### src/rtl/uart_rx_fifo.sv
// uart_rx_fifo: 16x-oversampled 8-bit UART receiver feeding a synchronous byte FIFO.
// Optional even parity is enabled with `define UART_RX_PARITY_EN.
// Ports:
//   clk_50m    system clock (rising edge)
//   reset      synchronous active-high reset
//   rx         asynchronous serial input (idle high)
//   rd_en      pop one byte when not empty
//   data_out   registered read data
//   used_words FIFO occupancy
//   empty/full occupancy flags
//   rx_busy    receiver not idle
//   frame_err  one-cycle pulse on bad stop (or parity)
//   overrun    sticky: byte dropped on a full FIFO
module uart_rx_fifo #(
  parameter int unsigned CLK_HZ = 50_000_000,
  parameter int unsigned BAUD   = 115200,
  parameter int unsigned DEPTH  = 16
) (
  input  logic                     clk_50m,
  input  logic                     reset,
  input  logic                     rx,
  input  logic                     rd_en,
  output logic [7:0]               data_out,
  output logic [$clog2(DEPTH):0]   used_words,
  output logic                     empty,
  output logic                     full,
  output logic                     rx_busy,
  output logic                     frame_err,
  output logic                     overrun
);

  localparam int unsigned DIV   = CLK_HZ / (BAUD * 16);
  localparam int unsigned DIV_W = (DIV > 1) ? $clog2(DIV) : 1;
  localparam int unsigned PTR_W = $clog2(DEPTH);
  localparam int unsigned CNT_W = PTR_W + 1;
`ifdef UART_RX_PARITY_EN
  localparam int unsigned LAST_BIT = 8;
`else
  localparam int unsigned LAST_BIT = 7;
`endif

  typedef enum logic [2:0] {IDLE, START, DATA, STOP, WAIT_HIGH} state_t;

  state_t             state, state_next;
  logic               rx_m, rx_s, rx_s_d;
  logic [DIV_W-1:0]   div_cnt;
  logic [3:0]         tick_cnt;
  logic [3:0]         bit_cnt;
  logic [7:0]         shift;
  logic [7:0]         mem [DEPTH];
  logic [PTR_W-1:0]   wr_ptr, rd_ptr;
  logic               tick_c, sample_c, fall_c;
  logic               start_c, shift_c, push_c, err_c, bad_par_c;
  logic               do_wr_c, do_rd_c;
  logic [CNT_W-1:0]   used_next_c;

  // Two-flop synchroniser plus a delayed copy for falling-edge detection
  always_ff @(posedge clk_50m) begin
    if (reset) begin
      rx_m   <= 1'b1;
      rx_s   <= 1'b1;
      rx_s_d <= 1'b1;
    end else begin
      rx_m   <= rx;
      rx_s   <= rx_m;
      rx_s_d <= rx_s;
    end
  end

  assign fall_c = rx_s_d & ~rx_s;
  assign tick_c = (div_cnt == DIV_W'(DIV - 1));
  // Ticks are counted from START entry: mid start is tick 8, and every later
  // mid-bit point is 16 ticks on, so all sample points share tick_cnt == 7.
  assign sample_c = tick_c && (tick_cnt == 4'd7);

`ifdef UART_RX_PARITY_EN
  logic par_bit;
  assign bad_par_c = ^{shift, par_bit};
`else
  assign bad_par_c = 1'b0;
`endif

  // Receiver state register
  always_ff @(posedge clk_50m) begin
    if (reset) state <= IDLE;
    else       state <= state_next;
  end

  // Receiver next-state and control decode
  always_comb begin
    state_next = state;
    start_c    = 1'b0;
    shift_c    = 1'b0;
    push_c     = 1'b0;
    err_c      = 1'b0;
    case (state)
      IDLE: begin
        if (fall_c) begin
          state_next = START;
          start_c    = 1'b1;
        end
      end
      START: begin
        if (sample_c) state_next = rx_s ? IDLE : DATA;
      end
      DATA: begin
        if (sample_c) begin
          shift_c = 1'b1;
          if (bit_cnt == 4'(LAST_BIT)) state_next = STOP;
        end
      end
      STOP: begin
        if (sample_c) begin
          if (!rx_s) begin
            err_c      = 1'b1;
            state_next = WAIT_HIGH;
          end else if (bad_par_c) begin
            err_c      = 1'b1;
            state_next = IDLE;
          end else begin
            push_c     = 1'b1;
            state_next = IDLE;
          end
        end
      end
      WAIT_HIGH: begin
        if (rx_s) state_next = IDLE;
      end
      default: state_next = IDLE;
    endcase
  end

  // Oversample divider, tick/bit counters and shift register
  always_ff @(posedge clk_50m) begin
    if (reset) begin
      div_cnt  <= '0;
      tick_cnt <= '0;
      bit_cnt  <= '0;
      shift    <= '0;
`ifdef UART_RX_PARITY_EN
      par_bit  <= 1'b0;
`endif
    end else begin
      if (start_c || tick_c) div_cnt <= '0;
      else                   div_cnt <= div_cnt + DIV_W'(1);
      if (start_c) begin
        tick_cnt <= '0;
        bit_cnt  <= '0;
      end else begin
        if (tick_c) tick_cnt <= tick_cnt + 4'd1;
        if (shift_c) begin
          bit_cnt <= bit_cnt + 4'd1;
`ifdef UART_RX_PARITY_EN
          if (bit_cnt == 4'd8) par_bit <= rx_s;
          else                 shift   <= {rx_s, shift[7:1]};
`else
          shift <= {rx_s, shift[7:1]};
`endif
        end
      end
    end
  end

  // A write on a full FIFO is only possible when a read frees a slot this cycle
  assign do_rd_c = rd_en && !empty;
  assign do_wr_c = push_c && (!full || rd_en);

  always_comb begin
    used_next_c = used_words;
    case ({do_wr_c, do_rd_c})
      2'b10:   used_next_c = used_words + CNT_W'(1);
      2'b01:   used_next_c = used_words - CNT_W'(1);
      default: used_next_c = used_words;
    endcase
  end

  // Storage array (no reset needed)
  always_ff @(posedge clk_50m) begin
    if (do_wr_c) mem[wr_ptr] <= shift;
  end

  // FIFO control and registered status outputs
  always_ff @(posedge clk_50m) begin
    if (reset) begin
      wr_ptr     <= '0;
      rd_ptr     <= '0;
      data_out   <= 8'h00;
      used_words <= '0;
      empty      <= 1'b1;
      full       <= 1'b0;
      overrun    <= 1'b0;
      rx_busy    <= 1'b0;
      frame_err  <= 1'b0;
    end else begin
      if (do_wr_c) wr_ptr <= wr_ptr + PTR_W'(1);
      if (do_rd_c) begin
        data_out <= mem[rd_ptr];
        rd_ptr   <= rd_ptr + PTR_W'(1);
      end
      if (push_c && full && !rd_en) overrun <= 1'b1;
      used_words <= used_next_c;
      empty      <= (used_next_c == '0);
      full       <= (used_next_c == CNT_W'(DEPTH));
      rx_busy    <= (state_next != IDLE);
      frame_err  <= err_c;
    end
  end

endmodule
### config.mk
export PLATFORM = ihp-sg13g2
export DESIGN_NAME = uart_rx_fifo
export DESIGN_NICKNAME = d
export VERILOG_FILES = /design/src/rtl/uart_rx_fifo.sv
export SDC_FILE = /design/constraint.sdc
export NUM_CORES = 1
export LEC_CHECK = 0
export ABC_AREA = 1
export BUFFER_PORTS_ARGS = -buffer_cell sg13g2_buf_2
export CELL_PAD_IN_SITES_DETAIL_PLACEMENT = 0
export CELL_PAD_IN_SITES_GLOBAL_PLACEMENT = 1
export CORE_MARGIN = 20
export CORE_UTILIZATION = 50
export CTS_CLUSTER_DIAMETER = 120
export DETAILED_ROUTE_END_ITERATION = 8
export PLACE_DENSITY = 0.82
export SETUP_SLACK_MARGIN = 0.4
export SLEW_MARGIN = 20
export SYNTH_ARGS = -nofsm -noshare
export SYNTH_HDL_FRONTEND = slang
export SYNTH_SLANG_ARGS = --single-unit
### constraint.sdc
create_clock -name clk_50m -period 2.02 [get_ports clk_50m]
set_clock_uncertainty 0.05 [all_clocks]
set_input_delay 0.101 -clock clk_50m [delete_from_list [all_inputs] [get_ports clk_50m]]
set_output_delay 0.101 -clock clk_50m [all_outputs]
set_load 0.01 [all_outputs]
Word-level counts from Yosys, hierarchy flattened:

Memory sizes are Yosys's and may differ from the RTL's. A register that Yosys moved wholly into a read port is not among the register bits.
Cells that the tools add are included.

* flip-flop bits (word level): 45
* RAM bits: 128
* input port bits: 4
* output and inout bits: 18
* logic and storage cells: 76
* memories kept: 1

Memory list
* mem: words 16, width 8, rd ports 1, clocked after memory_dff 1, write ports 1, RTL line 50 `logic [7:0] mem [DEPTH];`

* $add $sub $neg: 7
* equality and inequality tests: 10
* mux-type cells: 20
* bitwise gates (word level): 5
* reduce and logical (&&, ||, !) cells: 17

Operators by type and width (count)
* 3-bit two-way mux: 7
* 4-bit by 1-bit adder with 4-bit output, second input constant: 4
* 3-bit case mux with 5 select lines: 1
* 5-bit by 1-bit adder with 5-bit output, second input constant: 2
* 5-bit == test, second input constant: 2
* 1-bit two-way mux: 10
* 5-bit case mux with 2 select lines: 1
* 4-bit by 3-bit == test with 1-bit output, second input constant: 2
* 3-bit by 2-bit == test with 1-bit output, second input constant: 2
* 1-bit logical AND: 5
* 5-bit zero test: 1
* 5-bit by 1-bit subtractor with 5-bit output, second input constant: 1
* 1-bit inverter: 4
* 2-bit OR reduction: 2
* 3-bit by 1-bit == test with 1-bit output, second input constant: 1
* 3-bit == test, second input constant: 1
* 1-bit zero test: 3
* 3-bit zero test: 1
* 3-bit nonzero test: 1
* 3-bit OR reduction: 1
* 2-bit by 1-bit == test with 1-bit output, second input constant: 1
* 2-bit == test, second input constant: 1
* 1-bit logical OR: 2
* 2-bit two-way mux: 1
* 2 further kinds: 2

Depth between registers and ports, before layout:

Gate-level depths: netlist (run 1).

* depth after elaboration: 8
* mapped depth: 17
* gate-level depth less buffers: 16

Least setup slack after synthesis (run 1):

No wires, ideal clock.

* path kind: register to register
* from: register div_cnt[2]
* to: memory mem[15][6]
* setup time: 0.120 ns
* arrival time: 1.344 ns
* data required time: 1.850 ns
* setup slack: 0.506 ns
* cell stages (with the launch flop): 15
* path buffers: 1
* period minus slack after synthesis: 1.514 ns
* cells stage by stage: dfrbpq_1 -> inv_4 -> nand3_1 -> nor2b_2 -> nand4_1 -> a21oi_2 -> inv_2 -> nor2_2 -> inv_2 -> nor2_2 -> nand2_2 -> nor2_2 -> buf_8 -> nor2_2 -> a21oi_2

* cells in the longest elaborated chain, start to end: 7

RTL lines
* start, declared: RTL line 46 `logic [DIV_W-1:0] div_cnt;`
* start signal, assigned: RTL line 145 `else div_cnt <= div_cnt + DIV_W'(1);`
* 5-bit == test: RTL line 71 `assign tick_c = (div_cnt == DIV_W'(DIV - 1));`
* 1-bit logical AND: RTL line 74 `assign sample_c = tick_c && (tick_cnt == 4'd7);`
* 1-bit two-way mux: RTL line 113 `if (sample_c) begin`
* 1-bit two-way mux: RTL line 96 `case (state)`
* 1-bit logical AND: RTL line 166 `assign do_wr_c = push_c && (!full || rd_en);`
* 1-bit two-way mux: RTL line 179 `if (do_wr_c) mem[wr_ptr] <= shift;`
* 1-bit two-way mux (implied by the code): RTL line 179
* end, declared: RTL line 50

Every way passes these cells.

Final worst setup path (run 1):

* from: register div_cnt[0]
* to: register full

* cells in the longest elaborated chain, start to end: 8
* elaborated cells between the ends (all ways): 9
* classes of those cells: 4 x eq/ne; 3 x mux; 2 x reduce/logical

RTL lines
* 5-bit == test (*): RTL line 71
* 1-bit logical AND (*): RTL line 74
* 1-bit two-way mux (*): RTL line 113
* 1-bit two-way mux (*): RTL line 96
* 1-bit logical AND (*): RTL line 166
* 2-bit by 1-bit == test with 1-bit output / 2-bit == test (equally long branches): RTL line 170 `case ({do_wr_c, do_rd_c})`
* 5-bit case mux with 2 select lines (*): RTL line 170
* 5-bit == test (*): RTL line 203 `full <= (used_next_c == CNT_W'(DEPTH));`
* end signal, assigned: RTL line 203
* end, declared: RTL line 26 `output logic full,`

Mark *: on every way between the ends. The rest lies on a longest branch, timed or not.
A chain may end at the register's enable or synchronous reset.

==> results of run 1 <==
[worst min-delay path, stage by stage]
cell	delay [ps]
buf_2	60
inv_1	60
nor2_1	90
o21ai_1	120
a21oi_1	40
[Yosys cell counts (all sizes together)]
cell and count:
a221oi 12, a22oi 10, nor2b 6, a21o 1, nand2b 48, nand3b 2
o21ai 155, nand2 186, nor3 22, nor2 66, buf 54, and3 1
and2 4, inv 52, xnor2 4, a21oi 59, tiehi 1, dfrbpq 181
nand4 3, nand3 56
[area by class of cell]
class,count,area share (%)
Clock buffer,49,7.63
Tie cell,181,6.66
Sequential cell,181,45.0
Multi-Input combinational cell,635,29.0
Clock inverter,11,0.304
Timing Repair Buffer,167,9.89
Inverter,52,1.54
[final timing paths]
kind	endpoint	cells past startpoint	startpoint	slack, ps
setup / recovery	full	14	div_cnt[0]	360
hold / removal	data_out[6]	5	rd_en	80
setup reg to reg	full	14	div_cnt[0]	360
hold reg to reg	rx_s	1	rx_m	220
[state kept, by name, indices dropped and copies added, names as in the netlist, 3 cells and up]
signal / count
mem: 128
div_cnt: 5
wr_ptr: 4
data_out: 8
state: 3
tick_cnt: 4
used_words: 5
rd_ptr: 4
shift: 8
bit_cnt: 4
[per-layer routing]
| layer | vias up | track usage, % | share of wire, % | routed length (microns) |
|---|---|---|---|---|
| Metal1 | 3749 | - | - | - |
| Metal2 | 3161 | 20.9 | 52 | 15300 |
| Metal3 | 149 | 14.0 | 45 | 13100 |
| Metal4 | 7 | 0 | 3.5 | 1040 |
| Metal5 | - | 0 | 0.13 | 37 |
[power by group through the flow]
stage / registers (mW) / clock network (mW) / logic [mW]
floorplan: 5.02 / 0 / 0.389
global placement: 5.02 / 0 / 0.585
detailed placement: 5.02 / 0 / 0.585
CTS: 4.98 / 3.54 / 0.598
global route: 4.99 / 3.69 / 0.745
finish: 4.98 / 3.50 / 0.658
[kinds of logic after synthesis]
kind of cell,Yosys count
xor gates and xnor gates,4
DFF,181
other,1
AOI/OAI and AO/OA,237
buffers and inverters,106
and+or+nand+nor,394
[what timing repair did]
action                                  4_1_cts  5_1_grt
endpoints found under the setup margin      132      140
pin swaps                                     4       18
setup buffers                                 9       42
hold buffers                                  3        0
hold endpoints to repair                      6        0
gates resized for setup                      23      133
==> impl_metrics.py, run 1 <==
metrics = {
    "detailed_routing": {
        "dr.pass1.iters": 4,
        "antenna_left": 0,
        "vias": 7066,
        "routed_wl_mm": 29.5,
        "drtIter0Drc": 269,
        "drc": 0,
        "vias_per_cell": 5.54,
        "wl_per_cell_microns": 23.1,
    },
    "clocking": {
        "ctsRootBufferMaster": "buf_8",
        "clk_pin_slew_ps": 30,
        "numCtsBuffers": 49,
        "clockBufferDepth": 3,
        "cts.sinks": 181,
        "insertion_delay_ps": 370,
        "htreeDepth": 5,
        "cts_tree": "done",
    },
    "sta": {
        "fmax_ghz": 0.602,
        "fin_tns_setup_ps": 0,
        "relSlewSlack_pct": 89.8,
        "worst_slack_ps": 360,
        "period_share_pct": 82.2,
        "final_max_slew_viol_count": 0,
        "rsz0062_at_grt": "yes",
        "setup_viol": 0,
        "hold-worst-slack_ps": 79.5,
        "worstMarginPinSlew_ps": 256,
        "drv_fanout": 1,
        "final_hold_viol_count": 0,
        "min_period_ps": 1660,
    },
    "critical_path": {
        "worstPathMaxFanout": 4,
        "path_common_cell": "a21oi_2",
        "setup.worst_path.end_class": "flop",
        "cpMaxStageDelayCell": "dfrbpq_1",
        "criticalPathCategory": "reg2reg",
        "worstPathRequired_ps": 2220,
        "cp-start-kind": "flop",
        "cp.buffers_inverters": 3,
        "path_cells": "nor2_2 -> nor2b_2 -> nand4_1 -> buf_2 -> buf_2 -> nand2_2 -> nand2_2 -> a21oi_2 -> buf_1 -> xnor2_1 -> a21oi_2 -> nand2_1 -> a21oi_2 -> nor2b_1",
        "crit_family": "simple AND/OR/NAND/NOR gates",
        "slowest_delay_ps": 200,
        "worstPathArrival_ps": 1860,
    },
    "grt": {
        "grt_pass1_wl_mm": 44.9,
        "overflow": 0,
        "grtUsageTotal_pct": 8.54,
        "grt_start_max_net_pins": 17,
        "grt_antenna_before_repair": 0,
        "grt_pass1_vias": 6929,
    },
    "cells_and_area": {
        "layout_common_cells": "181 x tiehi, 178 x dfrbpq_1, 155 x o21ai_1",
        "diodes": 0,
        "final_cells": 1276,
        "final_nets": 1271,
        "drive_above_1_share_pct": 16.5,
        "area_growth_pct": 30.5,
        "final_area_sq_um": 19700,
        "multiInputGateArea_sq_um": 5720,
        "final_util_pct": 66.9,
        "fillers": 1487,
        "regArea_sq_um": 8870,
        "mostFrequentLayoutCell": "tiehi",
    },
    "power_and_ir_drop": {
        "power.total_mw": 9.14,
        "powerDensity_nw_per_um2": 463,
        "peakVddDrop_uv": 6030,
        "clockPowerShare_pct": 38.3,
        "p_int_mw": 7.56,
        "swShare_pct": 17.3,
        "switching_power_mw": 1.58,
        "seqPwrFrac_pct": 54.5,
        "combPwrFrac_pct": 7.2,
        "p_leak_nw": 721,
    },
    "flow_run": {
        "cap_violations": 0,
    },
    "floorplanning": {
        "rows": 45,
        "fp.dieArea_sq_um": 45700,
        "core-area_sq_um": 29500,
        "num_tap_cells": 0,
        "die_y_microns": 214,
        "start_util_pct": 51.3,
        "die_w_microns": 214,
        "ios": 22,
    },
    "placement": {
        "pre_cts_ws_ps": 90.9,
        "dpl.hpwl_mm": 21.3,
        "gp_congestion": 0.469,
        "port_buffers": 21,
        "dpl_cell_area_sq_um": 16900,
        "dpl.cell_count": 1162,
    },
    "yosys": {
        "synth_area_per_cell_sq_um": 16.4,
        "synth_compound_area_share_pct": 14.9,
        "synth.distinct_cells": 29,
        "synthSimpleGateAreaFrac_pct": 21.3,
        "ys_ff_latch": 181,
        "synthesis.instances": 923,
        "synth_xor_area_share_pct": 0.384,
        "ys_warn_count": 1,
        "synthMuxAreaShare_pct": 0,
        "yosysTopAreaCell": "dfrbpq_1",
        "synth_comb_area_leader": "simple AND/OR/NAND/NOR gates",
        "syn_area_sq_um": 15100,
        "ys_seq_area_share_pct": 58.7,
        "synth_top_area_share_pct": 58.7,
        "synth_area_leaders": "dfrbpq_1 59%, o21ai_1 9.3%, nand2_1 8.5%",
    },
    "status": {
        "status": "finished with violations",
        "violations": "fanout limit",
    },
    "hold_path": {
        "hp-class": "in2reg",
    },
}
No activity file was read; power rests on OpenSTA's default activity.
==> inputs of run 2 (changes only) <==
--- a/config.mk
+++ b/config.mk
@@ -10,10 +10,10 @@
 export CELL_PAD_IN_SITES_DETAIL_PLACEMENT = 0
 export CELL_PAD_IN_SITES_GLOBAL_PLACEMENT = 1
 export CORE_MARGIN = 20
-export CORE_UTILIZATION = 50
+export CORE_UTILIZATION = 45
 export CTS_CLUSTER_DIAMETER = 120
 export DETAILED_ROUTE_END_ITERATION = 8
-export PLACE_DENSITY = 0.82
+export PLACE_DENSITY = 0.78
 export SETUP_SLACK_MARGIN = 0.4
 export SLEW_MARGIN = 20
 export SYNTH_ARGS = -nofsm -noshare
==> constraint.sdc (replaced) <==
create_clock -name clk_50m -period 1.5 [get_ports clk_50m]
set_clock_uncertainty 0.05 [all_clocks]
set_input_delay 0.075 -clock clk_50m [delete_from_list [all_inputs] [get_ports clk_50m]]
set_output_delay 0.075 -clock clk_50m [all_outputs]
set_load 0.01 [all_outputs]
==> impl_metrics.py, run 2 (same netlist as run 1, synthesis figures left out) <==
metrics = {
    "status": {
        "status": "finished with violations",
        "violations": "fanout limit, setup timing",
    },
    "hold_path": {
        "hold_depth": 6,
        "hp-class": "in2reg",
        "min_to": "data_out[6]",
        "min_from": "rd_en",
    },
    "critical_path": {
        "path_cells": "inv_4 -> nand3_1 -> nor2b_2 -> nand4_1 -> buf_4 -> a21oi_2 -> buf_1 -> buf_1 -> nand2_2 -> nand2_2 -> xnor2_1 -> nor3_2 -> nand2_2 -> a21oi_2 -> nor2b_1",
        "rr_worst_depth": 15,
        "setup.worst_path.end_class": "flop",
        "reg2reg_from": "div_cnt[2]",
        "worstPathArrival_ps": 1790,
        "r2r_end": "full",
        "cp-start-kind": "flop",
        "slowest_delay_ps": 190,
        "cpMaxStageDelayCell": "dfrbpq_2",
        "path_common_cell": "nand2_2",
        "r2r_setup_slack_ps": -80,
        "worstPathMaxFanout": 6,
        "criticalPathCategory": "reg2reg",
        "worstPathRequired_ps": 1710,
    },
    "power_and_ir_drop": {
        "p_leak_nw": 849,
        "clockPowerShare_pct": 37.4,
        "peakVddDrop_uv": 14500,
        "p_int_mw": 10.4,
        "powerDensity_nw_per_um2": 590,
        "combPwrFrac_pct": 9.9,
        "swShare_pct": 18.0,
        "seqPwrFrac_pct": 52.7,
        "switching_power_mw": 2.30,
    },
    "cells_and_area": {
        "multiInputGateArea_sq_um": 5950,
        "layout_common_cells": "181 x tiehi, 176 x dfrbpq_1, 155 x o21ai_1",
        "diodes": 0,
        "final_cells": 1370,
        "mostFrequentLayoutCell": "tiehi",
        "area_growth_pct": 42.8,
        "drive_above_1_share_pct": 23.4,
        "final_nets": 1365,
        "regArea_sq_um": 8880,
        "top_regs": "mem (128), data_out (8), shift (8)",
        "fillers": 1566,
        "largest_reg_flops": 128,
        "regMostFlops": "mem",
    },
    "sta": {
        "relSlewSlack_pct": 86.8,
        "min_period_ps": 1580,
        "hold-worst-slack_ps": 78.5,
        "worst_slack_ps": -83.3,
        "final_hold_viol_count": 0,
        "rsz0062_at_grt": "yes",
        "period_share_pct": 106,
        "setup_viol": 98,
        "fmax_ghz": 0.632,
        "worstMarginPinSlew_ps": 332,
        "drv_fanout": 1,
        "final_max_slew_viol_count": 0,
    },
    "clocking": {
        "htreeDepth": 5,
        "clk_pin_slew_ps": 30,
        "ctsRootBufferMaster": "buf_8",
        "numCtsBuffers": 49,
        "cts.sinks": 181,
        "insertion_delay_ps": 390,
        "cts_tree": "done",
        "clockBufferDepth": 3,
    },
    "floorplanning": {
        "rows": 47,
        "num_tap_cells": 0,
        "core-area_sq_um": 32500,
        "ios": 22,
        "start_util_pct": 46.5,
        "die_w_microns": 223,
        "die_y_microns": 223,
        "fp.dieArea_sq_um": 49800,
    },
    "grt": {
        "grt_antenna_before_repair": 0,
        "grt_pass1_vias": 7460,
        "grtUsageTotal_pct": 8.58,
        "overflow": 0,
        "grt_pass1_wl_mm": 49.6,
        "grt_start_max_net_pins": 17,
    },
    "placement": {
        "dpl.cell_count": 1232,
        "gp_congestion": 0.468,
        "port_buffers": 21,
        "dpl.hpwl_mm": 22.5,
    },
    "detailed_routing": {
        "drtIter0Drc": 334,
        "drc": 0,
        "vias": 7489,
        "antenna_left": 0,
        "wl_per_cell_microns": 23.9,
        "dr.pass1.iters": 5,
        "vias_per_cell": 5.47,
        "routed_wl_mm": 32.7,
    },
    "flow_run": {
        "cap_violations": 0,
    },
}
-- run 2: changes by cell type in the layout (fill, tap and decap cells not counted), sizes merged --
cell  before  now
buf      213  307
-- run 2: power groups by stage --
stage,sequential [mW],combinational [mW],clock [mW]
finish,6.71,1.26,4.76
floorplan,6.76,0.567,0
detailed placement,6.77,0.924,0
global placement,6.76,0.922,0
global route,6.71,1.39,5.02
CTS,6.71,1.13,4.82
-- run 2: timing repair --
item | in CTS | in global routing
resized for setup | 114 | 106
pin swaps | 41 | 46
hold buffers | 3 | 0
hold endpoints to repair | 16 | 0
gates cloned | 0 | 0
setup buffers | 48 | 27
endpoints found under the setup margin | 163 | 176
-- run 2: how the worst max path moves through the flow --
stage                          start         end  cells past startpoint
after floorplan           div_cnt[3]  mem[15][6]                     14
after global placement    div_cnt[3]        full                     15
after detailed placement  div_cnt[1]        full                     15
after CTS                 div_cnt[2]  mem[15][4]                     15
after global routing      div_cnt[2]        full                     15
final                     div_cnt[2]        full                     15
-- run 2: worst max-delay path: cells and delay by family, from the launching register on --
kind / cells / cell delay, ps
flip-flops: 1 / 190
AO/OA/AOI/OAI: 2 / 150
XOR/XNOR: 1 / 100
AND/OR/NAND/NOR: 8 / 670
buffers and inverters: 4 / 300
-- run 2: cell type report --
cell class / instances / share of cell area (%)
Clock buffer: 49 / 6.97
Inverter: 52 / 1.55
Timing Repair Buffer: 261 / 16.4
Clock inverter: 11 / 0.277
Multi-Input combinational cell: 635 / 27.6
Tie cell: 181 / 6.09
Sequential cell: 181 / 41.1
-- run 2: routing by layer --
metal	global-route usage, %	wire (microns)
Metal2	20.1	17500
Metal3	14.1	14200
Metal4	0.873	1030
Metal5	0	26
-- run 2: through the flow --
stage                     power [mW]  TNS, ps  util [%]  instance area [sq um]  setup WS [ps]
final                           12.7    -2600      66.4                  21600          -83.3
after global routing            13.1   -18180      66.4                  21600           -204
after CTS                       12.7    -1750      63.3                  20600          -58.1
after detailed placement        7.69     -640      54.9                  17900          -66.0
after global placement          7.69     -242      54.9                  17900          -37.7
after floorplan                 7.33    -18.8         -                  16600          -13.9
==> inputs of run 3 (changes only) <==
--- a/config.mk
+++ b/config.mk
@@ -5,15 +5,15 @@
 export SDC_FILE = /design/constraint.sdc
 export NUM_CORES = 1
 export LEC_CHECK = 0
-export ABC_AREA = 1
 export BUFFER_PORTS_ARGS = -buffer_cell sg13g2_buf_2
 export CELL_PAD_IN_SITES_DETAIL_PLACEMENT = 0
 export CELL_PAD_IN_SITES_GLOBAL_PLACEMENT = 1
 export CORE_MARGIN = 20
-export CORE_UTILIZATION = 45
+export CORE_UTILIZATION = 47
 export CTS_CLUSTER_DIAMETER = 120
 export DETAILED_ROUTE_END_ITERATION = 8
-export PLACE_DENSITY = 0.78
+export PLACE_DENSITY = 0.88
+export REMOVE_ABC_BUFFERS = 1
 export SETUP_SLACK_MARGIN = 0.4
 export SLEW_MARGIN = 20
 export SYNTH_ARGS = -nofsm -noshare
==> impl_metrics.py, run 3 <==
metrics = {
    "clocking": {
        "clockBufferDepth": 3,
        "numCtsBuffers": 49,
        "cts_tree": "done",
        "htreeDepth": 5,
        "cts.sinks": 181,
        "clk_pin_slew_ps": 30,
        "ctsRootBufferMaster": "buf_8",
        "insertion_delay_ps": 370,
    },
    "sta": {
        "hold-worst-slack_ps": 10.8,
        "worst_slack_ps": 108,
        "setup_viol": 0,
        "rsz0062_at_grt": "yes",
        "period_share_pct": 92.8,
        "final_hold_viol_count": 0,
        "final_max_slew_viol_count": 0,
        "drv_fanout": 1,
        "relSlewSlack_pct": 85.2,
        "worstMarginPinSlew_ps": 370,
        "min_period_ps": 1390,
        "fmax_ghz": 0.718,
    },
    "yosys": {
        "synthTopCellsByCount": "181 x dfrbpq_1, 132 x mux2_1, 41 x buf_1",
        "ys_ff_latch": 181,
        "synthesis.instances": 661,
        "synth.distinct_cells": 32,
        "synth_area_leaders": "dfrbpq_1 58%, mux2_1 16%, mux4_1 8.0%",
        "synth_area_per_cell_sq_um": 23.2,
        "yosysMostFrequentCell": "dfrbpq_1",
        "ys_warn_count": 1,
        "yosysTopAreaCell": "dfrbpq_1",
        "synth_top_area_share_pct": 57.8,
        "ys_seq_area_share_pct": 57.8,
        "syn_area_sq_um": 15300,
        "synthFlopType": "dfrbpq_1",
    },
    "detailed_routing": {
        "drc": 0,
        "route.metal4.wl_microns": 456,
        "drtIter0Drc": 268,
        "drt-metal2-wl_mm": 15.1,
        "wl_per_cell_microns": 27.1,
        "vias_per_cell": 5.69,
        "vias": 5660,
        "dr_wl_metal3_mm": 11.3,
        "dr.pass1.iters": 4,
        "antenna_left": 0,
        "routed_wl_mm": 26.9,
    },
    "floorplanning": {
        "rows": 47,
        "die_y_microns": 221,
        "ios": 22,
        "core-area_sq_um": 32000,
        "fp.dieArea_sq_um": 48700,
        "num_tap_cells": 0,
        "die_w_microns": 221,
        "start_util_pct": 47.9,
    },
    "cells_and_area": {
        "top_regs": "mem (128), data_out (8), shift (8)",
        "diodes": 0,
        "fillers": 1468,
        "area_growth_pct": 30.8,
        "largest_reg_flops": 128,
        "final_area_sq_um": 20100,
        "final_cells": 994,
        "regMostFlops": "mem",
        "mostFrequentLayoutCell": "tiehi",
        "final_nets": 989,
        "layout_common_cells": "181 x tiehi, 172 x dfrbpq_1, 132 x mux2_1",
        "drive_above_1_share_pct": 21.3,
    },
    "hold_path": {
        "hp-class": "in2reg",
    },
    "power_and_ir_drop": {
        "power.total_mw": 12.4,
        "powerDensity_nw_per_um2": 619,
        "peakVddDrop_uv": 16600,
        "p_leak_nw": 902,
    },
    "status": {
        "status": "finished with violations",
        "violations": "fanout limit",
    },
    "critical_path": {
        "criticalPathCategory": "reg2reg",
        "worstPathRequired_ps": 1700,
        "cpMaxStageDelayCell": "or4_1",
        "r2r_end": "wr_ptr[2]",
        "crit_path_start": "tick_cnt[3]",
        "cp.buffers_inverters": 3,
        "r2r_setup_slack_ps": 110,
        "setup.worst_path.end_class": "flop",
        "cp.depth": 8,
        "crit_end": "wr_ptr[2]",
        "rr_worst_depth": 8,
        "cp-start-kind": "flop",
        "worstPathMaxFanout": 4,
        "reg2reg_from": "tick_cnt[3]",
        "slowest_delay_ps": 300,
        "worstPathArrival_ps": 1590,
        "crit_family": "simple AND/OR/NAND/NOR gates",
        "path_cells": "nand3b_1 -> or4_1 -> buf_2 -> buf_8 -> or4_1 -> buf_2 -> xnor2_1 -> nor2_1",
    },
    "placement": {
        "dpl.cell_count": 877,
        "gp_congestion": 0.473,
        "pre_cts_ws_ps": 47.9,
        "dpl_cell_area_sq_um": 17000,
        "port_buffers": 21,
        "dpl.hpwl_mm": 18.0,
    },
    "grt": {
        "grt_start_max_net_pins": 17,
        "grtUsageTotal_pct": 7.45,
        "grt_pass1_wl_mm": 41.4,
        "grt_pass1_vias": 6055,
        "overflow": 0,
        "grt_antenna_before_repair": 0,
    },
    "flow_run": {
        "cap_violations": 0,
    },
}
[run 3: kinds of logic (layout without fill, tap and decap cells)]
family / after synthesis / in the layout / share of synthesized area (%)
AOI/OAI and AO/OA: 63 / 63 / 3.97
xor gates and xnor gates: 18 / 18 / 1.70
buffers and inverters: 76 / 229 / 3.69
DFF: 181 / 181 / 57.8
muxes: 164 / 164 / 23.6
other: 1 / 181 / 0.0473
and+or+nand+nor: 158 / 158 / 9.17
[run 3: worst min path at each step]
stage | start | to | slack, ps | cells past startpoint
after floorplan | reset | overrun | 80 | 1
after global placement | rx | rx_m | 190 | 2
after detailed placement | rx | rx_m | 190 | 2
after CTS | rd_en | rd_ptr[0] | 40 | 4
after global routing | rd_en | rd_ptr[0] | 20 | 4
final | rd_en | rd_ptr[0] | 10 | 4
[run 3: through the flow]
step | utilization [%] | TNS (ps)
5_1_grt | 62.7 | 0
2_1_floorplan | - | -4690
4_1_cts | 61.3 | 0
3_5_place_dp | 53.2 | 0
6_report | 62.7 | 0
3_3_place_gp | 53.2 | 0
[run 3: power by group]
group          internal [mW]  switching [mW]  total, mW
clock                   3.19            1.56       4.75
sequential              6.63          0.0472       6.68
combinational          0.616           0.378      0.995
[run 3: worst register-to-register path, stage delays in order, from the launching register on]
cell	delay, ps
dfrbpq_1	180
nand3b_1	120
or4_1	300
buf_2	110
buf_8	70
or4_1	190
buf_2	90
xnor2_1	90
nor2_1	60
[run 3: area by class of cell]
class                           instances  area [sq um]  area share, %
Clock buffer                           49          1500           7.50
Timing Repair Buffer                  154          2020           10.0
Inverter                               15          81.6          0.407
Clock inverter                         11          59.9          0.298
Tie cell                              181          1310           6.55
Sequential cell                       181          8880           44.3
Multi-Input combinational cell        403          6200           30.9
[run 3: timing repair]
action / 4_1_cts / 5_1_grt
hold endpoints to repair: 7 / 0
gates resized for setup: 103 / 54
pin swaps: 29 / 36
hold buffers: 2 / 0
setup buffers: 39 / 16
endpoints found under the setup margin: 173 / 176
[run 3: per-layer routing]
layer | global-route usage, % | part of all wire [%] | vias to the layer above
Metal5 | 0 | 0 | -
Metal4 | 0.0731 | 1.7 | 0
Metal3 | 11.6 | 42 | 92
Metal2 | 18.9 | 56 | 2564
Metal1 | - | - | 3004
